File: src/rtl/ir_nec_pkg.sv
// rtl/ir_nec_pkg.sv - NEC transmitter states, segment unit counts and frame helpers
package ir_nec_pkg;

  typedef enum logic [2:0] {
    S_IDLE,
    S_LEAD_MARK,
    S_LEAD_SPACE,
    S_REP_SPACE,
    S_BIT_MARK,
    S_BIT_SPACE,
    S_STOP_MARK
  } nec_state_t;

  localparam int unsigned LEAD_MARK_U  = 16;
  localparam int unsigned LEAD_SPACE_U = 8;
  localparam int unsigned REP_SPACE_U  = 4;
  localparam int unsigned BIT_MARK_U   = 1;
  localparam int unsigned ZERO_SPACE_U = 1;
  localparam int unsigned ONE_SPACE_U  = 3;
  localparam int unsigned STOP_U       = 1;
  localparam int unsigned FRAME_BITS   = 32;
  localparam int unsigned SEG_W        = 5;

  // Bit 0 leaves first, so the receiver sees the address in the low byte.
  function automatic logic [31:0] nec_frame_word(input logic [7:0] addr, input logic [7:0] cmd);
    return {~cmd, cmd, ~addr, addr};
  endfunction

  function automatic logic [SEG_W-1:0] space_units(input logic b);
    return b ? SEG_W'(ONE_SPACE_U) : SEG_W'(ZERO_SPACE_U);
  endfunction

endpackage

File: src/rtl/ir_transmit_if.sv
// rtl/ir_transmit_if.sv - request and waveform signals of the NEC transmitter
interface ir_transmit_if;
  logic       iSTART;
  logic       iREPEAT;
  logic [7:0] iADDR;
  logic [7:0] iCMD;
  logic       oIRDA_TX;
  logic       oENV;
  logic       oBUSY;
  logic       oDONE;

  modport master (
    output iSTART, iREPEAT, iADDR, iCMD,
    input  oIRDA_TX, oENV, oBUSY, oDONE
  );

  modport slave (
    input  iSTART, iREPEAT, iADDR, iCMD,
    output oIRDA_TX, oENV, oBUSY, oDONE
  );
endinterface

File: src/rtl/ir_carrier_gen.sv
// rtl/ir_carrier_gen.sv - square-wave carrier phase with synchronous restart to high
module ir_carrier_gen #(
  parameter int unsigned HALF = 658
) (
  input  logic clk,
  input  logic rst_n,
  input  logic en,
  input  logic restart,
  output logic phase_d_o
);

  localparam int CW = (HALF > 1) ? $clog2(HALF) : 1;

  logic [CW-1:0] cnt_q, cnt_d;
  logic          phase_q, phase_d;

  always_comb begin
    cnt_d   = cnt_q;
    phase_d = phase_q;
    if (restart) begin
      cnt_d   = '0;
      phase_d = 1'b1;
    end else if (en) begin
      if (cnt_q == CW'(HALF - 1)) begin
        cnt_d   = '0;
        phase_d = ~phase_q;
      end else begin
        cnt_d = cnt_q + 1'b1;
      end
    end
  end

  always_ff @(posedge clk or negedge rst_n) begin
    if (!rst_n) begin
      cnt_q   <= '0;
      phase_q <= 1'b0;
    end else begin
      cnt_q   <= cnt_d;
      phase_q <= phase_d;
    end
  end

  // Next phase is exported so the owner can register a glitch-free gated output.
  assign phase_d_o = phase_d;

endmodule

File: src/rtl/ir_transmit.sv
// rtl/ir_transmit.sv - NEC frame / repeat-code transmitter with 38 kHz modulated output
module ir_transmit
  import ir_nec_pkg::*;
#(
  parameter int unsigned UNIT_CYCLES  = 28125,
  parameter int unsigned CARRIER_HALF = 658
) (
  input  logic         iCLK,
  input  logic         iRST_n,
  ir_transmit_if.slave bus
);

  localparam int UW = $clog2(UNIT_CYCLES + 1);

  nec_state_t       state_q;
  logic [UW-1:0]    unit_q;
  logic [SEG_W-1:0] seg_q;
  logic [4:0]       bit_idx_q;
  logic [31:0]      word_q;
  logic             rep_q;
  logic             env_q, busy_q, done_q, tx_q;

  logic start_ok, unit_end, step, enter_mark, env_d, phase_d;

  // step marks the last cycle of the current segment; every space is followed by a mark.
  always_comb begin
    start_ok   = (state_q == S_IDLE) && bus.iSTART;
    unit_end   = (unit_q == '0);
    step       = (state_q != S_IDLE) && unit_end && (seg_q == SEG_W'(1));
    enter_mark = start_ok ||
                 (step && (state_q == S_LEAD_SPACE || state_q == S_REP_SPACE ||
                           state_q == S_BIT_SPACE));
    env_d      = enter_mark ? 1'b1 : (step ? 1'b0 : env_q);
  end

  ir_carrier_gen #(
    .HALF (CARRIER_HALF)
  ) u_carrier (
    .clk       (iCLK),
    .rst_n     (iRST_n),
    .en        (env_d),
    .restart   (enter_mark),
    .phase_d_o (phase_d)
  );

  always_ff @(posedge iCLK or negedge iRST_n) begin
    if (!iRST_n) begin
      state_q   <= S_IDLE;
      unit_q    <= '0;
      seg_q     <= '0;
      bit_idx_q <= '0;
      word_q    <= '0;
      rep_q     <= 1'b0;
      env_q     <= 1'b0;
      busy_q    <= 1'b0;
      done_q    <= 1'b0;
      tx_q      <= 1'b0;
    end else begin
      env_q  <= env_d;
      tx_q   <= env_d & phase_d;
      done_q <= 1'b0;
      if (state_q == S_IDLE) begin
        if (bus.iSTART) begin
          state_q   <= S_LEAD_MARK;
          seg_q     <= SEG_W'(LEAD_MARK_U);
          unit_q    <= UW'(UNIT_CYCLES - 1);
          word_q    <= nec_frame_word(bus.iADDR, bus.iCMD);
          rep_q     <= bus.iREPEAT;
          bit_idx_q <= '0;
          busy_q    <= 1'b1;
        end
      end else if (!unit_end) begin
        unit_q <= unit_q - 1'b1;
      end else begin
        unit_q <= UW'(UNIT_CYCLES - 1);
        if (seg_q != SEG_W'(1)) begin
          seg_q <= seg_q - 1'b1;
        end else begin
          case (state_q)
            S_LEAD_MARK: begin
              state_q <= rep_q ? S_REP_SPACE : S_LEAD_SPACE;
              seg_q   <= rep_q ? SEG_W'(REP_SPACE_U) : SEG_W'(LEAD_SPACE_U);
            end
            S_LEAD_SPACE: begin
              state_q   <= S_BIT_MARK;
              seg_q     <= SEG_W'(BIT_MARK_U);
              bit_idx_q <= '0;
            end
            S_REP_SPACE: begin
              state_q <= S_STOP_MARK;
              seg_q   <= SEG_W'(STOP_U);
            end
            S_BIT_MARK: begin
              state_q <= S_BIT_SPACE;
              seg_q   <= space_units(word_q[bit_idx_q]);
            end
            S_BIT_SPACE: begin
              if (bit_idx_q == 5'(FRAME_BITS - 1)) begin
                state_q <= S_STOP_MARK;
                seg_q   <= SEG_W'(STOP_U);
              end else begin
                state_q   <= S_BIT_MARK;
                seg_q     <= SEG_W'(BIT_MARK_U);
                bit_idx_q <= bit_idx_q + 1'b1;
              end
            end
            S_STOP_MARK: begin
              state_q   <= S_IDLE;
              unit_q    <= '0;
              seg_q     <= '0;
              bit_idx_q <= '0;
              busy_q    <= 1'b0;
              done_q    <= 1'b1;
            end
            default: begin
              state_q <= S_IDLE;
              busy_q  <= 1'b0;
            end
          endcase
        end
      end
    end
  end

  assign bus.oIRDA_TX = tx_q;
  assign bus.oENV     = env_q;
  assign bus.oBUSY    = busy_q;
  assign bus.oDONE    = done_q;

endmodule

File: src/flat_wrapper.sv
// flat-port wrapper written by rule: the top's interface ports become plain ports
module ir_transmit_flat import ir_nec_pkg::*;
#(
  parameter int unsigned UNIT_CYCLES  = 28125,
  parameter int unsigned CARRIER_HALF = 658
)
  (iCLK, iRST_n, bus_iSTART, bus_iREPEAT, bus_iADDR, bus_iCMD, bus_oIRDA_TX, bus_oENV, bus_oBUSY, bus_oDONE);
  ir_transmit_if bus_i ();
  input  logic iCLK;
  input  logic iRST_n;
  input wire logic [$bits(bus_i.iSTART)-1:0] bus_iSTART;
  input wire logic [$bits(bus_i.iREPEAT)-1:0] bus_iREPEAT;
  input wire logic [$bits(bus_i.iADDR)-1:0] bus_iADDR;
  input wire logic [$bits(bus_i.iCMD)-1:0] bus_iCMD;
  output wire logic [$bits(bus_i.oIRDA_TX)-1:0] bus_oIRDA_TX;
  output wire logic [$bits(bus_i.oENV)-1:0] bus_oENV;
  output wire logic [$bits(bus_i.oBUSY)-1:0] bus_oBUSY;
  output wire logic [$bits(bus_i.oDONE)-1:0] bus_oDONE;
  assign bus_i.iSTART = bus_iSTART;
  assign bus_i.iREPEAT = bus_iREPEAT;
  assign bus_i.iADDR = bus_iADDR;
  assign bus_i.iCMD = bus_iCMD;
  assign bus_oIRDA_TX = bus_i.oIRDA_TX;
  assign bus_oENV = bus_i.oENV;
  assign bus_oBUSY = bus_i.oBUSY;
  assign bus_oDONE = bus_i.oDONE;
  ir_transmit #(.UNIT_CYCLES(UNIT_CYCLES), .CARRIER_HALF(CARRIER_HALF)) u_core (.iCLK(iCLK), .iRST_n(iRST_n), .bus(bus_i));
endmodule
File: config.mk
export PLATFORM = asap7
export DESIGN_NAME = ir_transmit_flat
export DESIGN_NICKNAME = d
export VERILOG_FILES = /design/src/rtl/ir_nec_pkg.sv /design/src/rtl/ir_transmit_if.sv /design/src/rtl/ir_carrier_gen.sv /design/src/rtl/ir_transmit.sv /design/src/flat_wrapper.sv
export SDC_FILE = /design/constraint.sdc
export NUM_CORES = 1
export LEC_CHECK = 0
export BUFFER_PORTS_ARGS = -buffer_cell BUFx2_ASAP7_75t_R
export CAP_MARGIN = 20
export CORE_MARGIN = 2
export CORE_UTILIZATION = 44
export CORNER = TC
export DETAILED_ROUTE_END_ITERATION = 10
export SYNTH_ARGS = -nofsm -noshare
export SYNTH_HDL_FRONTEND = slang
export SYNTH_SLANG_ARGS = --single-unit
File: constraint.sdc
# times in ps, capacitances in fF
create_clock -name iCLK -period 680 [get_ports iCLK]
set_input_delay 136 -clock iCLK [delete_from_list [all_inputs] [get_ports iCLK]]
set_output_delay 136 -clock iCLK [all_outputs]
set_load 5 [all_outputs]
==> run metrics, run 1 <==
DRT Pass-1 Iters 4; CTS resizes 0; Via density 6.88; area leader, netlist DFFASRHQNx1; P_leak 55.6 nW; main area contributors after synthesis DFFASRHQNx1 (47%), AO21x1 (6.3%), AND3x1 (5.4%); Sequential Area between 20 and 30 um^2; Tcrit/Tclk final around 65%; Yosys top cell area share 46.9%; ANT nets after route 0; Tot GR Track Use under 10%; RSZ-0062 raised after global routing false; MaxCap Viol Count 0; row cnt 43; CP Class reg2reg; Worst Tran Pin Value around 190 ps; Rel. slew slack between 40% and 50%; sequential share of the synthesized area between 40% and 50%; Crit Path Max Fanout 20; worst-case clock buffer depth 2; Primary FF master, synth DFFASRHQNx1; hold path endpoint u_core.word_q[12]; GPL Wtd Cong approximately 0.58; Max Fclk between 2000 and 2500 MHz; IO buf count 23; fin crit period roughly 440 ps; IO Count 24; Initial Utilization a little under half; Yosys warnings 1; maximum VDD drop about 1.6 mV; die width roughly 16 um; Hold Path Class reg2reg; Cell Area, Synth 61.4 um^2; HPWL Detailed about 800 um; CTS sink cnt 76; Pwr Total roughly 0.23 mW; number of diodes 0; fillers around 750; CTS H-Tree Depth 3; largest net degree at the start of global routing 40; footprint of the multi-input gates about 28 um^2; final setup TNS 0 ps; Max Transition Viols Final 0; CTS tree done; post-CTS setup buffer count 0; Synth Register Bits 76; Congestion Overflow GR 0; top cells by count, synth DFFASRHQNx1 (76), INVx1 (52), AO21x1 (44), AND3x1 (38), AND2x2 (26); outcome completed; Final setup viols 0; first-pass GRT wire length about 1900 um; Vias 4163; most common cell in the synthesized netlist DFFASRHQNx1; worst reg-to-reg setup slack between 200 and 250 ps; share of layout cells above drive strength 1 21.2%; clock skew between 4 and 5 ps; Power Density 3420 nW/um^2; final hold violation count 0; Std-Cell Core Area 136 um^2; drt total wl ~1100 um; root buffer cell BUFx4; CP Launch Type flip-flop; worst skew pair latency 64 ps; launching point of the worst reg2reg path u_core.state_q[2]; remaining routing DRC violations 0; Area Growth Syn to Fin 11.9%; worst setup margin between 200 and 250 ps; WP data required approximately 720 ps; worst r2r path cells 6; post-synth cell types 38; Worst Path Arrival just under 500 ps; dpl ws approximately 240 ps; Async SR Flop Fraction 100%; Mapped Cells between 400 and 500; clk slew on worst S/H paths 23 ps; First DRT Iteration DRCs 179; Final nets approximately 540; wire per inst 1.89 um; die area 250 um^2; reg-to-reg endpoint u_core.bit_idx_q[4]; cts bufs inserted 9; min-delay src u_core.word_q[12]; Post-CTS Hold Fix Bufs 0; Synth Area per Inst 0.143 um^2; Die Y 15.8 um; number of global-route vias before repair ~3.9k; CP endpoint kind flip-flop; cell count of the worst hold path 1
[report_power, final]
group	total, mW	internal (mW)	leakage [nW]	switching [mW]
clock network	0.0827	0.0397	1.90	0.0430
registers	0.123	0.110	13.4	0.0126
logic	0.0296	0.0144	40.3	0.0151
[cells in the final DEF, fill, tap and decap left out, types with 3 or more instances in the layout]
cell	count
XNOR2x2	3
DFFASRHQNx1	76
AND3x1	38
OR3x1	13
BUFx2	26
OA211x2	7
AND5x1	3
AOI22x1	6
AND4x1	17
AO221x1	3
AND5x2	3
AO21x1	44
OR2x2	4
OR4x1	5
AOI21x1	24
TIEHIx1	76
NAND2x1	24
NOR2x1	10
OAI21x1	10
OA21x2	13
XOR2x2	6
INVx1	52
AND2x2	26
BUFx4	9
[flip-flops by register name (all words and copies together), names as in the netlist]
signal and count:
u_core.word_q 32, u_core.unit_q 15, u_core.u_carrier.cnt_q 10, u_core.bit_idx_q 5, u_core.seg_q 5, u_core.state_q 3
u_core.bus.oBUSY 1, u_core.bus.oDONE 1, u_core.bus.oENV 1, u_core.bus.oIRDA_TX 1, u_core.rep_q 1, u_core.u_carrier.phase_q 1
[worst max-delay path by stage]
stage	from	endpoint	slack, ps
after global placement	u_core.state_q[2]	u_core.bit_idx_q[4]	248
after detailed placement	u_core.state_q[2]	u_core.bit_idx_q[4]	240
after floorplan	u_core.unit_q[10]	u_core.bit_idx_q[4]	347
after global routing	u_core.state_q[2]	u_core.bit_idx_q[4]	224
after CTS	u_core.state_q[2]	u_core.bit_idx_q[4]	243
final	u_core.state_q[2]	u_core.bit_idx_q[4]	236
[through the flow]
stage	hold WS, ps	instance area, um^2	util, %	std cells
floorplan	53.5	64.7	-	503
global placement	56.2	67.1	49.3	590
detailed placement	56.1	67.1	49.3	590
CTS	56.3	68.7	50.5	605
global route	57.5	68.7	50.5	605
finish	55.6	68.7	50.5	605
[routing by layer]
metal  vias to the layer above  routed length, um  track usage (%)
M7                           -                  0                0
M6                           0                  0                0
M5                           0                 40             2.35
M4                          31                 71             1.46
M3                         173                530             10.7
M2                        2375                502             14.0
M1                        1584                  -                -
[cells by family after synthesis]
kind of cell | count (synthesis) | synth area share, %
flip-flops | 76 | 46.9
buffers and inverters | 76 | 6.82
other | 1 | 0.0712
AO/OA/AOI/OAI | 115 | 20.2
XOR/XNOR | 9 | 2.35
AND/OR/NAND/NOR | 151 | 23.7
[layout make-up]
| cell class | instances | area share [%] |
|---|---|---|
| clock buffer | 14 | 2.21 |
| clock inverter | 1 | 0.106 |
| inverter | 52 | 3.31 |
| multi-input combinational | 275 | 41.3 |
| sequential | 76 | 41.9 |
| tap | 86 | 3.65 |
| tie | 76 | 4.84 |
| timing repair buffer | 25 | 2.69 |
[worst max-delay path: stages (launching register included)]
cell,delay (ps)
DFFASRHQNx1,106
AND3x1,109
AND2x2,66
AOI21x1,31
OR5x1,59
OR2x2,31
AOI22x1,14
Note: power is estimated with default switching activity, not from simulation.
==> run 2: changes to the inputs <==
==> constraint.sdc (replaced) <==
# times in ps, capacitances in fF
create_clock -name iCLK -period 410 [get_ports iCLK]
set_input_delay 82 -clock iCLK [delete_from_list [all_inputs] [get_ports iCLK]]
set_output_delay 82 -clock iCLK [all_outputs]
set_load 5 [all_outputs]
==> run metrics, run 2 (synthesis results as in run 1) <==
CTS resizes 0; number of diodes 0; remaining routing DRC violations 0; Power Density 5700 nW/um^2; Worst Tran Pin Value ~150 ps; commonest cells after routing, fill and taps aside DFFASRHQNx1 (76), TIEHIx1 (76), INVx1 (52); first-pass GRT wire length ~1800 um; share of layout cells above drive strength 1 roughly 22%; outcome completed; row cnt 43; First DRT Iteration DRCs 105; Detail Route M4 WL between 70 and 80 um; Area after DPL around 68 um^2; largest net degree at the start of global routing 45; drt total wl 1130 um; max FFs per register 32; Vias roughly 4.2k; number of global-route vias before repair around 3.8k; CP endpoint kind flip-flop; GPL Wtd Cong 0.589; Final nets 540; Max Transition Viols Final 0; Largest Register u_core.word_q; RSZ-0062 raised after global routing false; Pwr Total approximately 0.4 mW; final hold violation count 0; CP Class reg2reg; wire length on M2 ~480 um; CTS sink cnt 76; wire per inst between 1.5 and 2 um; clk slew on worst S/H paths approximately 25 ps; finished layout cell area approximately 69 um^2; DRT Pass-1 Iters 4; maximum VDD drop approximately 2.2 mV; WP data required 470 ps; Largest stage delay, worst path a little under 90 ps; IO Count 24; die width around 16 um; slowest CP cell DFFASRHQNx1; Tcrit/Tclk final between 80% and 90%; WL M3 539 um; final setup TNS 0 ps; Worst Path Arrival 415 ps; cts bufs inserted 9; Post-CTS Hold Fix Bufs 0; worst reg-to-reg setup slack 55 ps; clock skew 4.46 ps; Crit path buffers/inverters 0; Worst path top cell family by delay simple AND/OR/NAND/NOR gates; Area Growth Syn to Fin 13.0%; Hold Path Class in2reg; Std-Cell Core Area ~140 um^2; Rel. slew slack a little over half; HPWL Detailed just over 800 um; top flop regs u_core.word_q: 32 flops, u_core.unit_q: 15 flops, u_core.u_carrier.cnt_q: 10 flops; post-CTS setup buffer count 0; dpl ws around 56 ps; Tot GR Track Use 5.65%; IO buf count 23; MaxCap Viol Count 0; Via density a little under 7; die area about 250 um^2; Max Fclk between 2000 and 3000 MHz; root buffer cell BUFx4; P_leak approximately 57 nW; most used cell, CP AO21x1; fin crit period between 300 and 400 ps; CP Launch Type flip-flop; Final setup viols 0; Crit Path Max Fanout 9; Critical Path, Cell by Cell AND5x2 -> AND5x2 -> AO21x1 -> NOR3x1 -> AO21x1 -> AO21x1; worst skew pair latency between 60 and 70 ps; Initial Utilization 45.1%; Die Y between 15 and 20 um; CTS tree done; worst-case clock buffer depth 2; worst setup margin around 55 ps; ANT nets after route 0; CTS H-Tree Depth 3; Congestion Overflow GR 0
==> run 2: changes by cell type in the layout (fill, tap and decap cells not counted), sizes merged <==
cell  previous run  this run
INV             53        57
BUF             39        41
==> run 2: path summary, 6_finish.rpt <==
| path | start | to | cells past startpoint |
|---|---|---|---|
| setup / recovery | u_core.unit_q[0] | u_core.u_carrier.cnt_q[7] | 6 |
| hold reg to reg | u_core.word_q[25] | u_core.word_q[25] | 1 |
| min in group asynchronous | iRST_n | u_core.u_carrier.cnt_q[7] | 1 |
| setup reg to reg | u_core.unit_q[0] | u_core.u_carrier.cnt_q[7] | 6 |
| hold / removal | bus_iREPEAT | u_core.rep_q | 2 |
| max in group asynchronous | iRST_n | u_core.unit_q[8] | 2 |
==> run 2: where the power goes <==
| part | switching, mW | internal (mW) |
|---|---|---|
| combinational | 0.0259 | 0.0241 |
| sequential | 0.0202 | 0.182 |
| clock | 0.0800 | 0.0634 |
| total | 0.126 | 0.270 |
==> run 2: layout make-up <==
| type | instances | area, um^2 |
|---|---|---|
| tie cells | 76 | 3.32 |
| multi-input cells | 275 | 28.4 |
| inverters | 52 | 2.27 |
| well taps | 86 | 2.51 |
| flip-flops and latches | 76 | 28.8 |
| clock buffers | 11 | 1.30 |
| repair buffers | 30 | 2.41 |
| clock inverters | 5 | 0.408 |
| fillers | 731 | 66.7 |
==> run 2: metal layers <==
metal	GRT usage [%]	part of all wire, %
M6	0	0
M5	2.16	3.4
M3	10.7	48
M4	1.52	6.9
M2	13.3	42
M7	0	0
==> run 2: worst register-to-register path, stage delays in order, from the launching register on <==
cell	delay, ps
DFFASRHQNx1	88
AND5x2	54
AND5x2	59
AO21x1	55
NOR3x1	43
AO21x1	31
AO21x1	21
==> run 2: metrics by stage <==
| step | instances | util [%] | hold WS [ps] |
|---|---|---|---|
| after detailed placement | 595 | 49.7 | 57.5 |
| after global routing | 611 | 51.0 | 31.6 |
| after CTS | 611 | 51.0 | 34.5 |
| after global placement | 595 | 49.7 | 56.7 |
| after floorplan | 503 | - | 53.5 |
| final | 611 | 51.0 | 36.6 |
